## src/rtl/imm_gen_pipe_if.sv

```systemverilog
// imm_gen_pipe_if: handshake bus of the immediate generator.
//   Producer side : in_valid, in_instr -> block; in_ready <- block.
//   Consumer side : out_valid, out_imm, out_fmt, out_instr <- block;
//                   out_ready -> block.
//   master modport: the environment driving instructions and consuming
//                   results.
//   slave modport : the immediate generator itself.
interface imm_gen_pipe_if #(
    parameter int XLEN = 32
);
    logic            in_valid;
    logic            in_ready;
    logic [31:0]     in_instr;
    logic            out_valid;
    logic            out_ready;
    logic [XLEN-1:0] out_imm;
    logic [2:0]      out_fmt;
    logic [31:0]     out_instr;

    modport master (
        output in_valid, in_instr, out_ready,
        input  in_ready, out_valid, out_imm, out_fmt, out_instr
    );

    modport slave (
        input  in_valid, in_instr, out_ready,
        output in_ready, out_valid, out_imm, out_fmt, out_instr
    );
endinterface

```

## src/rtl/imm_gen_pipe.sv

```systemverilog
// imm_gen_pipe: RISC-V RV32I immediate generator with a result FIFO.
//   Decodes the immediate of each accepted 32-bit instruction word
//   (I, S, B, U, J formats), sign-extends it to XLEN and buffers
//   {imm, fmt, instr} in a DEPTH-entry FIFO.
// Parameters:
//   XLEN  - immediate width, 32 or 64.
//   DEPTH - FIFO entries, power of two, >= 2.
// Ports:
//   clk            rising-edge clock.
//   rst            asynchronous active-high reset.
//   flush          synchronous discard of all buffered entries.
//   bus (slave)    in_valid/in_ready/in_instr input handshake,
//                  out_valid/out_ready/out_imm/out_fmt/out_instr output.
//   perf_imm_cnt   popped entries with fmt != NONE.
//   perf_none_cnt  popped entries with fmt == NONE.
// Build option:
//   IMMGEN_PERF_EN - when defined the perf counters are live; otherwise
//                    both perf ports are tied to 0.
module imm_gen_pipe #(
    parameter int XLEN  = 32,
    parameter int DEPTH = 2
) (
    input  logic          clk,
    input  logic          rst,
    input  logic          flush,
    imm_gen_pipe_if.slave bus,
    output logic [31:0]   perf_imm_cnt,
    output logic [31:0]   perf_none_cnt
);
    localparam int AW = $clog2(DEPTH);

    typedef enum logic [2:0] {
        FMT_NONE = 3'd0,
        FMT_I    = 3'd1,
        FMT_S    = 3'd2,
        FMT_B    = 3'd3,
        FMT_U    = 3'd4,
        FMT_J    = 3'd5
    } fmt_e;

    // Size cast of a signed operand replicates its sign bit.
    function automatic logic signed [XLEN-1:0] sext(input logic signed [31:0] v);
        return XLEN'(v);
    endfunction

    // ---- stage p0: combinational decode of the incoming word ----
    logic [31:0]            ins;
    logic signed [31:0]     imm32_p0;
    logic signed [XLEN-1:0] imm_p0;
    fmt_e                   fmt_p0;

    assign ins = bus.in_instr;

    always_comb begin
        imm32_p0 = '0;
        fmt_p0   = FMT_NONE;
        case (ins[6:0])
            7'b0010011, 7'b0000011, 7'b1100111: begin
                fmt_p0   = FMT_I;
                imm32_p0 = {{20{ins[31]}}, ins[31:20]};
            end
            7'b0100011: begin
                fmt_p0   = FMT_S;
                imm32_p0 = {{20{ins[31]}}, ins[31:25], ins[11:7]};
            end
            7'b1100011: begin
                fmt_p0   = FMT_B;
                imm32_p0 = {{19{ins[31]}}, ins[31], ins[7], ins[30:25], ins[11:8], 1'b0};
            end
            7'b0110111, 7'b0010111: begin
                fmt_p0   = FMT_U;
                imm32_p0 = {ins[31:12], 12'b0};
            end
            7'b1101111: begin
                fmt_p0   = FMT_J;
                imm32_p0 = {{11{ins[31]}}, ins[31], ins[19:12], ins[20], ins[30:21], 1'b0};
            end
            default: begin
                fmt_p0   = FMT_NONE;
                imm32_p0 = '0;
            end
        endcase
    end

    assign imm_p0 = sext(imm32_p0);

    // ---- stage p1: FIFO storage and head ----
    logic signed [XLEN-1:0] imm_mem   [DEPTH];
    fmt_e                   fmt_mem   [DEPTH];
    logic [31:0]            instr_mem [DEPTH];

    logic [AW-1:0] wptr;
    logic [AW-1:0] rptr;
    logic [AW:0]   count;
    logic          full;
    logic          vld_p1;
    logic          push;
    logic          pop;

    // count never exceeds DEPTH = 2**AW, so its MSB alone flags full.
    assign full   = count[AW];
    assign vld_p1 = (count != '0);

    // Flush wins over any same-cycle transfer; ready is purely state-based,
    // so a pop never frees a slot for a push in the same cycle.
    assign push = bus.in_valid & ~full & ~flush;
    assign pop  = vld_p1 & bus.out_ready & ~flush;

    assign bus.in_ready  = ~full;
    assign bus.out_valid = vld_p1;
    assign bus.out_imm   = imm_mem[rptr];
    assign bus.out_fmt   = fmt_mem[rptr];
    assign bus.out_instr = instr_mem[rptr];

    always_ff @(posedge clk or posedge rst) begin
        if (rst) begin
            wptr  <= '0;
            rptr  <= '0;
            count <= '0;
        end else if (flush) begin
            wptr  <= '0;
            rptr  <= '0;
            count <= '0;
        end else begin
            if (push) begin
                wptr <= wptr + AW'(1);
            end
            if (pop) begin
                rptr <= rptr + AW'(1);
            end
            case ({push, pop})
                2'b10:   count <= count + (AW+1)'(1);
                2'b01:   count <= count - (AW+1)'(1);
                default: count <= count;
            endcase
        end
    end

    // Storage is reset too so the head outputs read 0 out of reset.
    always_ff @(posedge clk or posedge rst) begin
        if (rst) begin
            for (int i = 0; i < DEPTH; i++) begin
                imm_mem[i]   <= '0;
                fmt_mem[i]   <= FMT_NONE;
                instr_mem[i] <= '0;
            end
        end else if (push) begin
            imm_mem[wptr]   <= imm_p0;
            fmt_mem[wptr]   <= fmt_p0;
            instr_mem[wptr] <= ins;
        end
    end

    // ---- stage p2: pop-side performance counters ----
`ifdef IMMGEN_PERF_EN
    logic [31:0] imm_cnt;
    logic [31:0] none_cnt;

    always_ff @(posedge clk or posedge rst) begin
        if (rst) begin
            imm_cnt  <= '0;
            none_cnt <= '0;
        end else if (pop) begin
            if (fmt_mem[rptr] != FMT_NONE) begin
                imm_cnt <= imm_cnt + 32'd1;
            end else begin
                none_cnt <= none_cnt + 32'd1;
            end
        end
    end

    assign perf_imm_cnt  = imm_cnt;
    assign perf_none_cnt = none_cnt;
`else
    assign perf_imm_cnt  = '0;
    assign perf_none_cnt = '0;
`endif
endmodule
```

## src/flat_wrapper.sv

```systemverilog
// flat-port wrapper written by rule: the top's interface ports become plain ports
module imm_gen_pipe_flat 
#(
    parameter int XLEN  = 32,
    parameter int DEPTH = 2
)
  (clk, rst, flush, perf_imm_cnt, perf_none_cnt, bus_in_valid, bus_in_instr, bus_out_ready, bus_in_ready, bus_out_valid, bus_out_imm, bus_out_fmt, bus_out_instr);
  imm_gen_pipe_if #(.XLEN(XLEN)) bus_i ();
  input  logic clk;
  input  logic rst;
  input  logic flush;
  output logic [31:0] perf_imm_cnt;
  output logic [31:0] perf_none_cnt;
  input wire logic [$bits(bus_i.in_valid)-1:0] bus_in_valid;
  input wire logic [$bits(bus_i.in_instr)-1:0] bus_in_instr;
  input wire logic [$bits(bus_i.out_ready)-1:0] bus_out_ready;
  output wire logic [$bits(bus_i.in_ready)-1:0] bus_in_ready;
  output wire logic [$bits(bus_i.out_valid)-1:0] bus_out_valid;
  output wire logic [$bits(bus_i.out_imm)-1:0] bus_out_imm;
  output wire logic [$bits(bus_i.out_fmt)-1:0] bus_out_fmt;
  output wire logic [$bits(bus_i.out_instr)-1:0] bus_out_instr;
  assign bus_i.in_valid = bus_in_valid;
  assign bus_i.in_instr = bus_in_instr;
  assign bus_i.out_ready = bus_out_ready;
  assign bus_in_ready = bus_i.in_ready;
  assign bus_out_valid = bus_i.out_valid;
  assign bus_out_imm = bus_i.out_imm;
  assign bus_out_fmt = bus_i.out_fmt;
  assign bus_out_instr = bus_i.out_instr;
  imm_gen_pipe #(.XLEN(XLEN), .DEPTH(DEPTH)) u_core (.clk(clk), .rst(rst), .flush(flush), .bus(bus_i), .perf_imm_cnt(perf_imm_cnt), .perf_none_cnt(perf_none_cnt));
endmodule
```

## config.mk

```make
export PLATFORM = asap7
export DESIGN_NAME = imm_gen_pipe_flat
export DESIGN_NICKNAME = d
export VERILOG_FILES = /design/src/rtl/imm_gen_pipe_if.sv /design/src/rtl/imm_gen_pipe.sv /design/src/flat_wrapper.sv
export SDC_FILE = /design/constraint.sdc
export NUM_CORES = 1
export LEC_CHECK = 0
export BUFFER_PORTS_ARGS = -buffer_cell BUFx2_ASAP7_75t_R
export CORE_MARGIN = 1.5
export CORE_UTILIZATION = 44
export CORNER = TC
export DETAILED_ROUTE_END_ITERATION = 12
export HOLD_SLACK_MARGIN = 10.0
export PLACE_DENSITY = 0.73
export SYNTH_ARGS = -nofsm -noshare
export SYNTH_HDL_FRONTEND = slang
export SYNTH_SLANG_ARGS = --single-unit
```

## constraint.sdc

```tcl
# times in ps, capacitances in fF
create_clock -name clk -period 601 [get_ports clk]
set_clock_uncertainty 20 [all_clocks]
set_input_delay 120.2 -clock clk [delete_from_list [all_inputs] [get_ports clk]]
set_output_delay 120.2 -clock clk [all_outputs]
set_load 10 [all_outputs]
```

### After elaboration in Yosys (flattened, before gate mapping)

Index checks and enable logic that the tools add are counted.
W data, S select, Z words.

* flip-flop bits (word level): 138
* latch bits: 0
* bits in writable memories: 0
* memory bits (read-only): 0
* input port bits: 37
* output and inout port bits: 133
* logic and storage cells: 65
* memories: 0

* add/sub/neg operators: 4
* multiply operators: 0
* div/mod/pow operators: 0
* magnitude comparators: 3
* eq/ne operators: 10
* shift operators: 0
* multiplexer cells: 24
* bitwise logic cells: 8
* reductions and logical operators: 7

Operators by type and width (count)
* $mux W32: 7
* $pmux W32 S5: 1
* $bwmux W64: 2
* $demux W32 S1: 1
* $eq A7 B7 Y1 const B: 3
* $pmux W3 S5: 1
* $eq A7 B5 Y1 const B: 2
* $eq A7 B6 Y1 const B: 2
* $mux W3: 4
* $eq A7 B2 Y1 const B: 1
* $bwmux W6: 1
* $reduce_bool A2 Y1: 3
* $and A1 B1 Y1: 4
* $ge A2 B2 Y1 const B: 2
* $mux W1: 4
* $not A1 Y2: 2
* $pmux W2 S2: 1
* $demux W3 S1: 1
* $reduce_bool A3 Y1: 1
* $reduce_or A3 Y1: 1
* $add A1 B1 Y1 const B: 2
* $add A2 B1 Y2 const B: 1
* $eq A2 B1 Y1 const B: 1
* $eq A2 B2 Y1 const B: 1
* 6 further kinds: 7

### Depth between registers and ports, before layout

Gate-level depths: netlist of run 1.

* depth after elaboration: 6
* gate-level depth with buffers: 8
* depth with buffers taken out: 4

### Worst setup path before layout of run 1

Ideal clock, no wire load.

* kind: input to register
* from: in bus_in_instr[2]
* to: reg u_core.imm_mem[52] in the netlist's numbering
* library setup time: 20.5 ps
* arrival: 307.1 ps
* slack: 253.5 ps
* stages on the path: 8
* buffers on the path: 4
* path through: BUFx6f -> AND3x1 -> AND4x1 -> BUFx6f -> OR3x1 -> BUFx6f -> BUFx12f -> AO221x2

* longest elaborated chain between the ends: 4
* elaborated cells between the ends (all ways): 12
* classes of those cells: eq/ne (8); mux (2); reduce/logical (2)

RTL lines
* start: declaration: RTL line flat_wrapper.sv:15 `input wire logic [$bits(bus_i.in_instr)-1:0] bus_in_instr;`
* $eq A7 B5 Y1 (tied with other cells): RTL line imm_gen_pipe.sv:57 `case (ins[6:0])`
* $reduce_or A3 Y1 / $reduce_or A2 Y1 (equally long branches): RTL line imm_gen_pipe.sv:57
* $pmux W32 S5 (*): RTL line imm_gen_pipe.sv:57
* $bwmux W64 (*): RTL line imm_gen_pipe.sv:148 `imm_mem[wptr] <= imm_p0;`
* end signal: indexed assignment: RTL line imm_gen_pipe.sv:148
* end: declaration: RTL line imm_gen_pipe.sv:88 `logic signed [XLEN-1:0] imm_mem [DEPTH];`

Mark *: on every way between the ends. The rest lies on a longest branch, timed or not.
A chain may end at the register's enable or synchronous reset.

### Worst setup path in the final report of run 1

* from: reg u_core.rptr
* to: out bus_out_imm[3]

* longest elaborated chain between the ends: 4

RTL lines
* start: declaration: RTL line imm_gen_pipe.sv:93 `logic [AW-1:0] rptr;`
* start signal: assignment: RTL line imm_gen_pipe.sv:129 `rptr <= rptr + AW'(1);`
* $not A1 Y2 (implied by the code): RTL line imm_gen_pipe.sv:111 `assign bus.out_imm = imm_mem[rptr];`
* $mux W32 (implied by the code) (3 in a row): RTL line imm_gen_pipe.sv:111
* end: declaration: RTL line flat_wrapper.sv:19 `output wire logic [$bits(bus_i.out_imm)-1:0] bus_out_imm;`

No other way between the ends. The select of a mux whose other input is x is not followed.

==> run summary, run 1 <==
status = completed
Register Area = 52.3 um^2
dpl cell area = 125 um^2
input/output buffers = 105
Final #Nets = 1064
global placement routability congestion = 0.524
Non-Filler Instances = 1156
hold crit path type = input port to register
Slew Viols, Final = 0
gr usage total = 7.76%
dpl cells = 1124
row cnt = 58
starting density of the core = 45.2%
# H-tree levels = 4
initial DRC count = 234
Comb power frac = 37.2%
die width = 19.0 um
synthesized flop and latch total = 138
Switching Share = 39.5%
Worst Tran Pin Value = 260 ps
Setup crit start = u_core.rptr
Hold Buf Count CTS = 0
first-pass GRT wire length = 3.65 mm
Antenna Violating Nets Remaining = 0
DR pass1 iterations = 4
clk sinks = 138
Avg Inst Size Synth = 0.139 um^2
Detailed Place HPWL = 1.62 mm
total via count in the routed design = 7772
# setup viols final = 0
Bufs on Longest Clock Path = 2
die area = 362 um^2
fraction of layout cells with a size suffix above 1 = 35.4%
cell count after synthesis = 813
fin crit period = 520 ps
clk root buf = BUFx4
Rel. slew slack = 18.8%
Worst setup EP type = output pin
post-synthesis cell area = 113 um^2
setup_tns = 0 ps
Final Hold Viols = 0
PwrDens = 6980 nW/um^2
Synth warnings = 1
# IOs = 170
worst-path fanout max = 103
Inserted Diodes = 0
worst reg2reg startpoint = u_core.count[1]
total chip power = 904 uW
Max-Cap Viols = 0
WP data arrival = 380 ps
Remaining Overflow, GRT = 0
Worst Path Required = 461 ps
CTS tree = built
fin crit share = 86.5%
DRC errors left = 0
WS Path Type = register to output pin
core footprint = 250 um^2
vias per cell = 6.72
Unique masters post-synth = 34
area taken by multi-input logic gates = 47.0 um^2
sequential share of power = 34.4%
post-CTS sizing = 0
number of CTS-inserted buffers = 17
final wirelength = 2.35 mm
routed len/inst = 2.04 um
leakage power = 0.0895 uW
Seq/Total Area, Yosys = 46.2%
area grow syn2layout = 14.4%
pin count of the biggest net entering global routing = 104
clock share of power = 28.4%
fillers = 1336
post-route design area = 129 um^2
fmax = 1920 MHz
HP Start = flush
CTS clk-pin slew, worst paths = 18 ps
worst-skew pair later-pin latency = 84 ps
Die Ht = 19.0 um
Setup Buffers After CTS = 0
VDD IR max = 2.61 mV
Net Sw Power = 357 uW
number of global-route vias before repair = 6896
P_int = 547 uW
CP Launch Type = register
RSZ-0062 raised after global routing = no
==> area by class of cell <==
type	count	area share (%)
flip-flops and latches	138	40.4
clock buffers	23	3.20
multi-input cells	455	36.3
repair buffers	117	6.81
tie cells	202	6.82
inverters	96	3.28
well taps	116	2.61
clock inverters	9	0.597
==> metal layers <==
layer | wire length, um | track usage (%)
M3 | 1120 | 14.9
M5 | 117 | 2.81
M2 | 866 | 17.9
M7 | 0 | 0
M4 | 251 | 2.56
M6 | 0 | 0
==> state kept, by name, summed over array words and instances, names as in the netlist <==
name              cells
u_core.count          2
u_core.fmt_mem        6
u_core.imm_mem       64
u_core.instr_mem     64
u_core.rptr           1
u_core.wptr           1
==> synthesized netlist by cell type, drive strengths merged <==
master	instances	share of area, %
AOI22	8	1.0
AOI21	12	1.2
DFFASRHQN	138	46
TIELO	1	0.039
NAND2	122	9.4
XOR2	1	0.14
AND4	7	0.63
AND2	29	2.2
OR2	22	1.7
OAI21	5	0.52
BUF	122	8.5
OR3	5	0.39
NOR2	2	0.15
XNOR2	1	0.14
OA211	2	0.21
OA31	3	0.58
TIEHI	1	0.039
OR4	1	0.090
OR5	3	0.31
INV	96	3.7
AO221	38	5.1
AO22	8	1.0
AND5	2	0.21
AND3	30	2.3
AO21	9	0.71
OA21	137	12
OAI22	6	0.77
OA22	2	0.26
==> cell usage in the layout, fill, tap and decap left out, types with 4 or more instances in the layout <==
cell type,count
AOI21x1,12
INVx1,95
AOI22x1,8
BUFx3,10
BUFx10,17
AND2x2,29
AO22x2,6
AO221x1,24
OAI22x1,6
OR2x2,22
AND3x1,30
AND4x1,7
NAND2x1,122
INVx3,4
OA21x2,137
BUFx2,108
OR3x1,5
OAI21x1,5
DFFASRHQNx1,138
TIEHIx1,138
AO21x1,8
AO221x2,14
TIELOx1,64
==> cells by family after synthesis <==
family,share of synthesized area [%]
AOI/OAI and AO/OA,23.7
and+or+nand+nor,17.5
buffers and inverters,12.2
DFF,46.2
xor gates and xnor gates,0.283
other,0.0773
==> power by group through the flow <==
stage	clock [uW]	combinational (uW)	sequential, uW
floorplan	0	296	314
global placement	0	335	315
detailed placement	0	336	316
CTS	260	338	311
global route	268	350	314
finish	257	336	311
==> worst max-delay path, stage by stage, from the launching register on <==
cell and delay, ps:
DFFASRHQNx1 65, BUFx6f 43, NAND2x1 48, OA21x2 30, BUFx2 39
==> path summary, 6_finish.rpt <==
kind | endpoint | slack [ps] | cells after the start
max | bus_out_imm[3] | 81 | 4
min | u_core.count[1] | 32 | 2
min in group asynchronous | u_core.instr_mem[13] | 54 | 2
max reg2reg | u_core.imm_mem[27] | 254 | 5
max in group asynchronous | u_core.imm_mem[50] | 374 | 3
min reg2reg | u_core.imm_mem[3] | 37 | 1
==> metrics by stage <==
step / hold WS, ps / setup slack [ps] / util [%]
2_1_floorplan: 35.2 / 88.0 / -
3_3_place_gp: 36.4 / 152 / 49.8
3_5_place_dp: 37.3 / 148 / 49.8
4_1_cts: 31.0 / 122 / 51.7
5_1_grt: 29.8 / 79.6 / 51.7
6_report: 31.5 / 81.2 / 51.7
Power figures use the tool's default switching activity.
==> run 2, diff against run 1 <==
Settings changed: REMOVE_ABC_BUFFERS from default to 1.
==> run summary, run 2 (synthesized netlist as in run 1, its figures left out) <==
setup_tns = 0 ps
starting density of the core = 45.2%
number of global-route vias before repair = 7014
Slew Viols, Final = 0
WP data arrival = 362 ps
worst-path fanout max = 66
vias per cell = 6.74
worst reg2reg startpoint = u_core.count[1]
Rel. slew slack = 24.5%
# setup viols final = 0
HP Start = flush
fmax = 1990 MHz
Final WS setup = 99.3 ps
DRC errors left = 0
gr usage total = 7.78%
buffers and inverters on the worst path = 2
area grow syn2layout = 14.7%
CTS tree = built
Remaining Overflow, GRT = 0
Final #Nets = 1063
Setup WS pre-CTS = 149 ps
DR pass1 iterations = 4
CP Launch Type = register
fin crit period = 502 ps
Hold Crit Depth = 2
die width = 19.0 um
fraction of layout cells with a size suffix above 1 = 35.3%
initial DRC count = 232
total via count in the routed design = 7784
most frequent cells in the layout = 138 x DFFASRHQNx1, 138 x TIEHIx1, 137 x OA21x2, 122 x NAND2x1, 106 x BUFx2
PwrDens = 7020 nW/um^2
core footprint = 250 um^2
Die Ht = 19.0 um
VDD IR max = 2.25 mV
Worst Tran Pin Value = 242 ps
pin count of the biggest net entering global routing = 95
status = completed
slowest CP cell = BUFx3
global placement routability congestion = 0.539
input/output buffers = 105
RSZ-0062 raised after global routing = no
post-CTS sizing = 0
WS Path Type = register to output pin
CP cell instances = BUFx3 > NAND2x1 > OA21x2 > BUFx2
Worst Path Required = 461 ps
worst-skew pair later-pin latency = 83 ps
fin crit share = 83.5%
row cnt = 58
final wirelength = 2.32 mm
# H-tree levels = 4
Setup Buffers After CTS = 0
Bufs on Longest Clock Path = 2
Inserted Diodes = 0
clk root buf = BUFx4
clk sinks = 138
Util after Layout = 51.9%
Worst setup EP type = output pin
leakage power = 0.0902 uW
Antenna Violating Nets Remaining = 0
Hold Crit Endpoint = u_core.count[1]
hold crit path type = input port to register
# IOs = 170
Reg-to-Reg End = u_core.instr_mem[19]
Regs by FF count = u_core.imm_mem (64), u_core.instr_mem (64), u_core.fmt_mem (6)
CTS clk-pin slew, worst paths = 16 ps
Crit path max-delay family = buffers and inverters
max incr delay on CP = 72 ps
die area = 362 um^2
first-pass GRT wire length = 3.67 mm
routed len/inst = 2.01 um
Final Hold Viols = 0
Reg2Reg Depth = 5
flop-to-flop setup slack = 227 ps
Max-Cap Viols = 0
Detailed Place HPWL = 1.60 mm
Hold Buf Count CTS = 0
number of CTS-inserted buffers = 17
## run 2: cell count changes in the layout (fill, tap and decap cells not counted), sizes merged
cell	before	now
BUF	140	139
## run 2: through the flow
stage	hold slack, ps	cell area, um^2	total power [uW]	cells
after detailed placement	37.9	125	652	1123
after floorplan	35.2	112	605	891
final	31.9	130	911	1155
after CTS	29.4	130	915	1155
after global routing	26.4	130	940	1155
after global placement	36.6	125	651	1123
## run 2: worst max-delay path by stage
stage / start / end / slack [ps] / cells past startpoint
after floorplan: u_core.rptr / bus_out_fmt[0] / -148 / 1
after global placement: bus_in_instr[2] / u_core.imm_mem[52] / 151 / 5
after detailed placement: bus_in_instr[1] / u_core.imm_mem[52] / 149 / 5
after CTS: u_core.rptr / bus_out_imm[16] / 104 / 4
after global routing: u_core.rptr / bus_out_imm[13] / 87 / 4
final: u_core.rptr / bus_out_imm[12] / 99 / 4
## run 2: area by class of cell
type | instances | area [um^2]
inverter | 96 | 4.24
clock buffer | 23 | 4.34
tap | 116 | 3.38
timing repair buffer | 116 | 8.97
clock inverter | 9 | 0.744
sequential | 138 | 52.3
tie | 202 | 8.84
multi-input combinational | 455 | 47.0
fill | 1359 | 121
## run 2: routing by layer
metal  up-vias  GRT usage [%]  share of wire, %  wire, um
M1        2855              -                 -         -
M2        4225           17.9                36       840
M3         585           15.0                48      1100
M4         119           2.58                11       262
M5           0           2.74               4.7       110
M6           0              0                 0         0
M7           -              0                 0         0
## run 2: where the power goes
part           internal [uW]  leakage [uW]  switching, uW  total, uW
clock                    153       0.00720            112        265
combinational            119        0.0597            216        336
sequential               282        0.0233           29.1        311
total                    554        0.0902            357        911
==> run 3, diff against run 2 <==
Clock period 601 ps to 499 ps, I/O delays scaled along.
==> run summary, run 3 (synthesized netlist as in run 1, its figures left out) <==
Setup Buffers After CTS = 0
post-CTS sizing = 0
die width = 19.0 um
sequential share of power = 34.4%
area grow syn2layout = 14.6%
core footprint = 250 um^2
fraction of layout cells with a size suffix above 1 = 35.4%
worst reg2reg startpoint = u_core.wptr
Net Sw Power = 430 uW
Die Ht = 19.0 um
Worst Tran Pin Value = 239 ps
# H-tree levels = 4
DR pass1 iterations = 5
Bufs on Longest Clock Path = 2
Setup crit start = u_core.rptr
PwrDens = 8400 nW/um^2
die area = 362 um^2
CP cell instances = BUFx3 > NAND2x1 > OA21x2 > BUFx2
fin crit period = 455 ps
Antenna Violating Nets Remaining = 0
fmax = 2200 MHz
clk sinks = 138
WP data arrival = 335 ps
first-pass GRT wire length = 3.67 mm
input/output buffers = 105
dpl cells = 1123
WS Path Type = register to output pin
gr usage total = 7.70%
worst-skew pair later-pin latency = 83 ps
total via count in the routed design = 7783
vias per cell = 6.73
Remaining Overflow, GRT = 0
Comb power frac = 37.1%
status = completed
CTS clk-pin slew, worst paths = 15 ps
starting density of the core = 45.2%
Util after Layout = 51.8%
CP Launch Type = register
Inserted Diodes = 0
VDD IR max = 2.55 mV
initial DRC count = 213
Worst Path Required = 379 ps
most frequent cells in the layout = 138 x DFFASRHQNx1, 138 x TIEHIx1, 137 x OA21x2, 122 x NAND2x1, 107 x BUFx2
# setup viols final = 0
max incr delay on CP = 64 ps
global placement routability congestion = 0.529
slowest CP cell = BUFx3
area taken by multi-input logic gates = 47.0 um^2
Worst setup EP type = output pin
Slew Viols, Final = 0
clock share of power = 28.5%
pin count of the biggest net entering global routing = 139
Final WS setup = 44.3 ps
number of global-route vias before repair = 6936
clk root buf = BUFx4
hold crit path type = input port to asynchronous set/reset pin
Regs by FF count = u_core.imm_mem (64), u_core.instr_mem (64), u_core.fmt_mem (6)
routed len/inst = 2.01 um
DRC errors left = 0
number of CTS-inserted buffers = 17
Rel. slew slack = 25.4%
worst-path fanout max = 50
Setup WS pre-CTS = 122 ps
row cnt = 58
Non-Filler Instances = 1156
fillers = 1349
Switching Share = 39.4%
dpl cell area = 125 um^2
Register Area = 52.3 um^2
Final #Nets = 1064
Hold Buf Count CTS = 1
post-route design area = 130 um^2
Detailed Place HPWL = 1.53 mm
CTS tree = built
RSZ-0062 raised after global routing = no
Final Hold Viols = 0
leakage power = 0.0901 uW
fin crit share = 91.1%
# IOs = 170
Max-Cap Viols = 0
P_int = 660 uW
setup_tns = 0 ps
final wirelength = 2.32 mm
-- run 3: cell types whose count changed in the layout (fill, tap and decap cells not counted), sizes merged --
cell and change:
INV +1
-- run 3: area by class of cell --
type                            count  share of cell area [%]
Inverter                           96                    3.27
Multi-Input combinational cell    455                    36.2
Tap cell                          116                    2.61
Sequential cell                   138                    40.3
Timing Repair Buffer              117                    6.97
Tie cell                          202                    6.81
Clock buffer                       22                    3.19
Clock inverter                     10                   0.618
-- run 3: path summary, 6_finish.rpt --
path                                         to  slack [ps]  depth (start not counted)
setup / recovery                 bus_out_imm[5]          44                          4
hold reg to reg               u_core.imm_mem[2]          37                          1
setup reg to reg           u_core.instr_mem[49]         169                          5
min in group clk           u_core.instr_mem[51]          24                          2
hold / removal             u_core.instr_mem[28]          23                          3
max in group asynchronous   u_core.instr_mem[2]         347                          3
-- run 3: power groups by stage --
stage               Sequential [uW]  Clock (uW)  Combinational (uW)
floorplan                       385           0                 343
global placement                380           0                 403
detailed placement              380           0                 405
CTS                             375         314                 406
global route                    378         324                 422
finish                          375         311                 404
-- run 3: per-stage QoR --
stage / total power, uW / hold WS (ps)
2_1_floorplan: 728 / 35.2
4_1_cts: 1100 / 21.4
3_3_place_gp: 783 / 37.2
5_1_grt: 1120 / 18.7
3_5_place_dp: 785 / 37.4
6_report: 1090 / 22.7
-- run 3: critical path: cells and delay by family, from the launching register on --
| family | cells | cell delay [ps] |
|---|---|---|
| buffers and inverters | 2 | 102 |
| DFF | 1 | 64 |
| and+or+nand+nor | 1 | 36 |
| AOI/OAI and AO/OA | 1 | 27 |
-- run 3: routing by layer --
| layer | wire length (um) | vias up | GRT usage [%] |
|---|---|---|---|
| M3 | 1100 | 511 | 14.6 |
| M5 | 107 | 0 | 2.66 |
| M6 | 0 | 0 | 0 |
| M1 | - | 2857 | - |
| M7 | 0 | - | 0 |
| M2 | 866 | 4302 | 18.0 |
| M4 | 251 | 113 | 2.62 |
